==> config.mk <==
export PLATFORM = ihp-sg13g2
export DESIGN_NAME = div_sched
export DESIGN_NICKNAME = d
export VERILOG_FILES = /design/src/rtl/div_sched.sv
export SDC_FILE = /design/constraint.sdc
export NUM_CORES = 1
export LEC_CHECK = 0
export BUFFER_PORTS_ARGS = -buffer_cell sg13g2_buf_2
export CAP_MARGIN = 20
export CORE_UTILIZATION = 45
export DETAILED_ROUTE_END_ITERATION = 10
export SLEW_MARGIN = 20
export SYNTH_ARGS = -nofsm -noshare
export SYNTH_HDL_FRONTEND = slang
export SYNTH_SLANG_ARGS = --single-unit
==> constraint.sdc <==
create_clock -name clk -period 5 [get_ports clk]
set_clock_uncertainty 0.2 [all_clocks]
set_input_delay 0.25 -clock clk [delete_from_list [all_inputs] [get_ports clk]]
set_output_delay 0.25 -clock clk [all_outputs]
set_load 0.03 [all_outputs]
==> src/rtl/div_sched.sv <==
// Divide/modulo sequencer for the B-pipe: holds IF..EX while a 32-step radix-2
// restoring divide runs, then presents the quotient or remainder to MEM.
module div_sched (
   input  logic        clk,
   input  logic        rst,
   input  logic        EX_div_valid,
   input  logic [1:0]  EX_div_op,
   input  logic [31:0] EX_div_src1,
   input  logic [31:0] EX_div_src2,
   input  logic        flush,
   input  logic        stall_dcache,
   output logic        stall_div,
   output logic [31:0] MEM_div_result,
   output logic        div_done
);

   typedef enum logic [1:0] {StIdle, StIter, StFix, StDone} state_e;

   state_e      state_q, state_d;
   logic [5:0]  cnt_q;
   logic [31:0] quo_q;
   logic [31:0] dvs_q;
   logic [31:0] rem_q;
   logic        neg_quo_q;
   logic        neg_rem_q;
   logic        rem_sel_q;

   logic        accept;
   logic        is_signed;
   logic        src1_neg;
   logic        src2_neg;
   logic [31:0] abs1;
   logic [31:0] abs2;
   logic [32:0] diff;
   logic [31:0] restore;
   logic [31:0] quo_fix;
   logic [31:0] rem_fix;

   assign accept    = (state_q == StIdle) & EX_div_valid & !flush;
   assign is_signed = !EX_div_op[0];
   assign src1_neg  = is_signed & EX_div_src1[31];
   assign src2_neg  = is_signed & EX_div_src2[31];
   // Magnitudes wrap at 32 bits, so 0x80000000 stays 0x80000000.
   assign abs1      = src1_neg ? -EX_div_src1 : EX_div_src1;
   assign abs2      = src2_neg ? -EX_div_src2 : EX_div_src2;

   // Trial subtraction on the 33-bit shifted partial remainder; bit 32 is the borrow.
   assign diff      = {rem_q, quo_q[31]} - {1'b0, dvs_q};
   assign restore   = {rem_q[30:0], quo_q[31]};

   assign quo_fix   = neg_quo_q ? -quo_q : quo_q;
   assign rem_fix   = neg_rem_q ? -rem_q : rem_q;

   always_ff @(posedge clk or posedge rst) begin
      if (rst) begin
         state_q <= StIdle;
      end else begin
         state_q <= state_d;
      end
   end

   always_comb begin
      state_d   = state_q;
      stall_div = 1'b0;
      div_done  = 1'b0;
      case (state_q)
         StIdle: begin
            if (accept) begin
               stall_div = 1'b1;
               state_d   = (EX_div_src2 == 32'd0) ? StDone : StIter;
            end
         end
         StIter: begin
            if (flush) begin
               state_d = StIdle;
            end else begin
               stall_div = 1'b1;
               if (cnt_q == 6'd31) begin
                  state_d = StFix;
               end
            end
         end
         StFix: begin
            if (flush) begin
               state_d = StIdle;
            end else begin
               stall_div = 1'b1;
               state_d   = StDone;
            end
         end
         StDone: begin
            div_done = 1'b1;
            if (!stall_dcache) begin
               state_d = StIdle;
            end
         end
         default: state_d = StIdle;
      endcase
   end

   always_ff @(posedge clk or posedge rst) begin
      if (rst) begin
         cnt_q          <= 6'd0;
         quo_q          <= 32'd0;
         dvs_q          <= 32'd0;
         rem_q          <= 32'd0;
         neg_quo_q      <= 1'b0;
         neg_rem_q      <= 1'b0;
         rem_sel_q      <= 1'b0;
         MEM_div_result <= 32'd0;
      end else begin
         case (state_q)
            StIdle: begin
               if (accept) begin
                  cnt_q     <= 6'd0;
                  quo_q     <= abs1;
                  dvs_q     <= abs2;
                  rem_q     <= 32'd0;
                  neg_quo_q <= src1_neg ^ src2_neg;
                  neg_rem_q <= src1_neg;
                  rem_sel_q <= EX_div_op[1];
                  if (EX_div_src2 == 32'd0) begin
                     MEM_div_result <= EX_div_op[1] ? EX_div_src1 : 32'hFFFF_FFFF;
                  end
               end
            end
            StIter: begin
               if (!flush) begin
                  cnt_q <= cnt_q + 6'd1;
                  if (!diff[32]) begin
                     rem_q <= diff[31:0];
                     quo_q <= {quo_q[30:0], 1'b1};
                  end else begin
                     rem_q <= restore;
                     quo_q <= {quo_q[30:0], 1'b0};
                  end
               end
            end
            StFix: begin
               if (!flush) begin
                  MEM_div_result <= rem_sel_q ? rem_fix : quo_fix;
               end
            end
            default: ;
         endcase
      end
   end

endmodule
[Yosys cells after proc, flatten, opt, wreduce, memory -nomap -nowiden]
Cells that the tools add are included.
Word-level totals
  output and inout port bits: 34
  bits in registers: 139
  logic and storage cells: 73
Operators by class
  multiplexer cells: 32
  reductions and logical operators: 11
  bitwise operators: 5
  add/sub/neg operators: 6
  equality and inequality tests: 10
Operators with widths (number)
  $mux 32: 14
  $pmux 32 s2: 3
  $neg 32->32: 4
  $sub 33x32->33: 1
  $logic_not 32->1: 1
  $mux 2: 6
  $mux 6: 2
  $pmux 6 s2: 1
  $ne 2x2->1 const B: 4
  $pmux 2 s4: 1
  $add 6x1->6 const B: 1
  $eq 6x5->1 const B: 1
  $reduce_and 3->1: 2
  $and 1x1->1: 4
  $eq 2x2->1 const B: 2
  $mux 1: 4
  $reduce_and 4->1: 1
  $reduce_bool 2->1: 2
  $ne 3x3->1 const B: 1
  $eq 2x1->1 const B: 1
  $logic_not 1->1: 2
  $logic_not 2->1: 1
  $ne 2x1->1 const B: 1
  $pmux 1 s2: 1
  3 further kinds: 3

[Depth between registers and ports, before layout]
Gate-level depths: netlist of run 1.
  word-level depth: 5
  gate-level depth with buffers: 18

[Worst setup path after synthesis of run 1]
OpenSTA, ideal clock, no wires.
  path type: reg-to-reg
  start point: register rem_q[1]
  end point: register MEM_div_result[31]
  required time: 4681 ps
  slack: 2225 ps
  stages on the path, launching flop included: 19
  data arrival time: 2455 ps
  buffers on the path: 5
  setup time: 119 ps
  cells stage by stage: dfrbpq_1 buf_16 or4_1 buf_4 nor4_2 nand4_1 nor4_2 nand3_1 buf_4 or3_1 buf_4 or3_1 buf_4 or3_2 nand3b_1 o21ai_1 xor2_1 a221oi_1 mux2_1
Between the ends
  longest elaborated chain between the ends: 5
Ends and longest elaborated chain
  start: declaration: line 23  | logic [31:0] rem_q;
  start signal: assignment: line 131  | rem_q <= diff[31:0];
  start signal: assignment: line 134  | rem_q <= restore;
  $neg 32->32: line 52  | assign rem_fix = neg_rem_q ? -rem_q : rem_q;
  $mux 32: line 52
  $mux 32: line 141  | MEM_div_result <= rem_sel_q ? rem_fix : quo_fix;
  $mux 32: line 140  | if (!flush) begin
  $pmux 32 s2: line 112  | case (state_q)
  end signal: assignment: line 123  | MEM_div_result <= EX_div_op[1] ? EX_div_src1 : 32'hFFFF_FFFF;
  end signal: assignment: line 141
  end: declaration: line 13  | output logic [31:0] MEM_div_result,
Every way passes these cells. The select of a mux whose other input is x is not followed.
A chain may end at the register's enable or synchronous reset.

[Worst setup path after layout of run 1]
  start point: register quo_q[31]
  end point: register rem_q[5]
Between the ends
  longest elaborated chain between the ends: 4
Ends and longest elaborated chain
  start: declaration: line 21  | logic [31:0] quo_q;
  start signal: assignment: line 116  | quo_q <= abs1;
  start signal: assignment: line 132  | quo_q <= {quo_q[30:0], 1'b1};
  start signal: assignment: line 135  | quo_q <= {quo_q[30:0], 1'b0};
  $sub 33x32->33: line 48  | assign diff = {rem_q, quo_q[31]} - {1'b0, dvs_q};
  $mux 32: line 130  | if (!diff[32]) begin
  $mux 32: line 128  | if (!flush) begin
  $pmux 32 s2: line 112
Every way passes these cells. The select of a mux whose other input is x is not followed.

==> out/results.tsv, run 1 <==
metric	value	unit
outcome	finished, violations left	
failed_checks	max-fanout violations	
grt-ovfl-total	0	
route.metal3.wl	19900	um
ys_warn_count	1	
grt_pass1_wl	67300	um
cts_tree	done	
clk_pin_slew	0.03	ns
die_area	61600	um2
clkSinkCount	139	
wl_metal4	838	um
seq_area_frac_synth	33.3	%
crit_path_max_fanout	8	
end_kind	register	
layout_commonest_cell	nand2_1	
syn2layout_area_growth	14.5	%
crit_slowest_cell	xor2_1	
hpwlAfterDp	33300	um
pwr_density_cell	217	nW/um2
ant_nets	0	
via_per_inst	6.23	
drt_iter0_drc	633	
num_antenna_cells	0	
path_buf_inv	3	
clock_latency	0.38	ns
fp.dieH	248	um
ys_types	39	
grt_pass1_vias	11000	
p_leak	1480	nW
drv_slew	0	
grt_use_total	8.98	%
layout_common_cells	nand2_1, o21ai_1, buf_1, dfrbpq_1, nor2_1	
grt_max_degree	17	
vdd_ir_drop_max	4.84	mV
path_cells	nor2b_1 > a221oi_1 > and4_1 > o21ai_1 > nand4_1 > a221oi_1 > o21ai_1 > a21oi_2 > a21oi_1 > o21ai_1 > xor2_1 > buf_2 > buf_1 > buf_1 > or4_1 > nand4_1	
ys_ff_latch	139	
drc	0	
r2r-end	rem_q[5]	
tightest_slew	0.484	ns
io_buffers	104	
antenna_found_initial	0	
initial_utilization	45.5	%
fin_crit	3.58	ns
drv_cap	0	
metal2Wirelength	21400	um
synth_ff_type	dfrbpq_1	
rsz0062_at_grt	no	
die_x	248	um
numCtsBuffers	49	
ctsResizeCount	0	
cpMostUsedCell	o21ai_1	
wirelength	42200	um
hold_path.class	in2reg	
dpl_worst_slack	1.42	ns
rrSetupSlack	1.42	ns
setup_slack	1.42	ns
maxSlewHeadroom	80.7	%
syn_area	20500	um2
dr.pass1.iters	4	
crit_start	quo_q[31]	
htreeDepth	5	
fillers	2622	
finalSetupViolCount	0	
syn_nets	1579	
whs	0.0291	ns
gp_congestion	0.492	
netlist_instances	1508	
core	45000	um2
crit_path_end	rem_q[5]	
vias	10800	
final_hold_viol_count	0	
fmax	280	MHz
arrival	3.61	ns
startpoint_type	register	
r2r_start	quo_q[31]	
drive_gt1_share	9.94	%
tns	0	ns
cts_root_buf	buf_8	
crit_family	compound AO/OA/AOI/OAI gates	
routedWlPerCell	24.2	um
rows	56	
cp_data_required_time	5.04	ns
path_depth	16	
ioPinCount	105	
worstSetupPathType	reg2reg	
avgSynthCellArea	13.6	um2
reg2reg_depth	16	
taps	0	
drv_fanout	1	
fin_nets	1802	
timing.final.crit_share	71.5	%
clock_path_buffers	3	
max_stage_delay	0.33	ns
-- report_power, final --
part | switching (mW) | internal, mW
Combinational | 0.967 | 0.658
Sequential | 0.211 | 1.88
Clock | 0.419 | 0.954
-- layer usage --
layer / share of wire [%] / GRT usage, % / vias to the layer above
Metal4: 2.0 / 0 / 0
Metal3: 47 / 15.3 / 208
Metal1: - / - / 5691
Metal5: 0 / 0 / -
Metal2: 51 / 21.1 / 4946
-- what timing repair did --
action                    CTS  global route
setup buffers               0             0
hold buffers               63             1
hold endpoints to repair   60             1
-- per-stage QoR --
| stage | utilization [%] | instance area, um2 | instances | total power [mW] |
|---|---|---|---|---|
| detailed placement | 46.3 | 20800 | 1616 | 3.68 |
| finish | 52.1 | 23400 | 1740 | 5.09 |
| floorplan | - | 20500 | 1508 | 3.46 |
| CTS | 52.0 | 23400 | 1739 | 5.09 |
| global placement | 46.3 | 20800 | 1616 | 3.64 |
| global route | 52.1 | 23400 | 1740 | 5.38 |
-- worst reg2reg max path: cells and delay by family, from the launching register on --
family	cells	stage delay (ns)
xor+xnor	1	0.33
buf+inv	3	0.51
simple gates	5	0.77
flops	1	0.24
compound gates	7	1.40
-- cells in the mapped netlist, drive strengths merged, types with 33 or more instances --
cell type	n	area [um2]
nor2	124	904
dfrbpq	139	6810
xnor2	101	1470
nand4	40	435
o21ai	183	1660
nor2b	35	318
or4	33	481
nand2	201	1460
inv	67	370
nand3	79	717
buf	144	1650
nor3	36	327
a21oi	93	849
xor2	51	740
-- state kept, by name, summed over array words and instances (netlist names) --
name / count
rem_q: 32
dvs_q: 32
cnt_q: 6
neg_rem_q: 1
MEM_div_result: 32
state_q: 2
quo_q: 32
rem_sel_q: 1
neg_quo_q: 1
-- final cells by class --
cell class              instances  area [um2]  area share (%)
clock inverters                11        59.9           0.255
multi-input cells            1157       11600            49.6
flip-flops and latches        139        6810            29.1
clock buffers                  49        1500            6.42
inverters                      67         370            1.58
repair buffers                317        3070            13.1
-- how the worst min path moves through the flow --
stage / from / end / slack [ns] / cells after the start
finish: EX_div_src1[0] / MEM_div_result[0] / 0.03 / 4
detailed placement: MEM_div_result[0] / MEM_div_result[0] / 0.08 / 2
floorplan: dvs_q[28] / dvs_q[28] / 0.06 / 2
global route: EX_div_src1[2] / quo_q[2] / 0.004 / 5
CTS: EX_div_src1[13] / quo_q[13] / 0.0002 / 5
global placement: MEM_div_result[0] / MEM_div_result[0] / 0.07 / 2
-- kinds of logic (layout without fill, tap and decap cells) --
logic type	Yosys count	after routing	synth area share (%)
and+or+nand+nor	666	666	29.2
muxes	16	16	1.42
xor gates and xnor gates	152	152	10.8
DFF	139	139	33.3
buffers and inverters	212	444	9.93
AOI/OAI and AO/OA	323	323	15.3
Power figures use the tool's default switching activity.
==> run 2, diff against run 1 <==
==> constraint.sdc (replaced) <==
create_clock -name clk -period 3.35 [get_ports clk]
set_clock_uncertainty 0.2 [all_clocks]
set_input_delay 0.1675 -clock clk [delete_from_list [all_inputs] [get_ports clk]]
set_output_delay 0.1675 -clock clk [all_outputs]
set_load 0.03 [all_outputs]
==> run 2 against run 1 <==
Compared with the run above: critical path depth fell by 1; first-iteration DRC count is 13% higher; sequential share of layout area down 0.73 points; the run still ends with max-fanout violations unresolved; utilization increased by 1.3 points; highest routed layer is now Metal5; final cell count is 2.1% higher; worst setup slack got worse by 1.1 ns; hold slack gained 0.053 ns; largest power group unchanged; total power grew 51%; die area unchanged; clock power up 49%; global-route usage increased by 0.14 points.
==> out/results.tsv, run 2 (synthesis gave the netlist of run 1 again) <==
metric	value	unit
hold_path.class	reg2reg	
gp_congestion	0.487	
layout_common_cells	nand2_1, o21ai_1, buf_1, dfrbpq_1, nor2_1	
antenna_found_initial	0	
rows	56	
grt_use_total	9.12	%
rsz0062_at_grt	no	
cp_data_required_time	3.38	ns
hpwlAfterDp	33300	um
holdPathStages	2	
numCtsBuffers	49	
fin_crit	3.07	ns
grt_pass1_wl	68000	um
layout_commonest_cell	nand2_1	
wirelength	42500	um
routedWlPerCell	23.9	um
die_x	248	um
drv_cap	0	
failed_checks	max-fanout violations	
cts_root_buf	buf_8	
maxSlewHeadroom	84.7	%
fmax	326	MHz
initial_utilization	45.5	%
p_leak	1450	nW
finalSetupViolCount	0	
num_antenna_cells	0	
reg2reg_depth	13	
clkSinkCount	139	
die_area	61600	um2
drive_gt1_share	10.2	%
clock_latency	0.37	ns
grt_max_degree	17	
syn2layout_area_growth	17.5	%
worstSetupPathType	in2reg	
clk_pin_slew	0.03	ns
max_stage_delay	0.40	ns
grt_pass1_vias	10900	
drv_fanout	1	
cts_tree	done	
ant_nets	0	
drv_slew	0	
route.metal3.wl	19600	um
timing.final.crit_share	91.6	%
crit_slowest_cell	dlygate4sd3_1	
total_power	7.67	mW
pwr_density_cell	319	nW/um2
htreeDepth	5	
wl_metal4	1180	um
crit_family	simple AND/OR/NAND/NOR gates	
routed.top_layer	Metal5	
drc	0	
io_buffers	104	
tightest_slew	0.384	ns
final_hold_viol_count	0	
whs	0.0817	ns
startpoint_type	input pin	
path_buf_inv	3	
path_cells	dlygate4sd3_1 > buf_2 > nor4_2 > and4_1 > and4_1 > nand4_1 > nor4_2 > nand2b_2 > nor2_2 > nand4_1 > or4_1 > nor4_2 > o21ai_1 > dlygate4sd3_1 > o21ai_1	
clock_path_buffers	3	
fin_nets	1839	
path_depth	15	
drt_iter0_drc	715	
via_per_inst	6.12	
metal2Wirelength	21800	um
arrival	3.10	ns
taps	0	
grt-ovfl-total	0	
end_kind	register	
dr.pass1.iters	5	
core	45000	um2
tns	0	ns
vias	10900	
fp.dieH	248	um
crit_path_max_fanout	5	
cpMostUsedCell	nor4_2	
ioPinCount	105	
vdd_ir_drop_max	8.59	mV
outcome	finished, violations left	
run 2: cell types whose count changed in the layout (fill, tap and decap cells not counted), sizes merged:
cell	before	now
dlygate4sd3	64	90
buf	302	313
run 2: layout make-up:
type	count	area, um2
Clock buffer	49	1500
Clock inverter	11	59.9
Fill cell	2638	21000
Inverter	67	370
Multi-Input combinational cell	1157	11600
Sequential cell	139	6810
Timing Repair Buffer	354	3670
run 2: worst paths after layout:
path / start / to / slack [ns]
hold / removal: dvs_q[31] / dvs_q[31] / 0.08
min in group asynchronous: rst / dvs_q[29] / 0.32
hold reg to reg: dvs_q[31] / dvs_q[31] / 0.08
setup / recovery: EX_div_src2[0] / dvs_q[31] / 0.28
max in group asynchronous: rst / MEM_div_result[8] / 1.75
setup reg to reg: rem_q[0] / MEM_div_result[31] / 0.32
run 2: routing by layer:
metal | global-route usage [%] | vias up
Metal5 | 0 | -
Metal4 | 0.156 | 2
Metal3 | 15.0 | 201
Metal2 | 22.0 | 4903
Metal1 | - | 5763
run 2: power breakdown:
part           internal [mW]  switching [mW]
Combinational           1.05            1.45
Clock                   1.42           0.612
Sequential              2.81           0.323
run 2: timing repair:
item,CTS,global route
setup endpoints to repair,0,53
hold buffers,90,0
hold endpoints to repair,105,0
setup buffers,0,1
gates resized for setup,0,1
run 2: worst reg2reg max path, stage by stage (launching register included):
cell and delay (ns):
dfrbpq_1 0.25, or4_1 0.29, nor4_2 0.21, nand4_1 0.25
nor4_2 0.18, nand3_1 0.24, or3_1 0.24, or3_1 0.20
or3_2 0.21, nand3b_1 0.14, o21ai_1 0.12, xor2_1 0.09
a221oi_1 0.18, mux2_1 0.13
run 2: per-stage QoR:
stage / instance area [um2] / util (%) / cells / setup slack [ns]
6_report: 24000 / 53.4 / 1777 / 0.282
5_1_grt: 24000 / 53.4 / 1777 / 0.00293
4_1_cts: 24000 / 53.4 / 1776 / 0.165
3_5_place_dp: 21000 / 46.6 / 1626 / 0.134
3_3_place_gp: 21000 / 46.6 / 1626 / 0.201
2_1_floorplan: 20500 / - / 1508 / 0.402
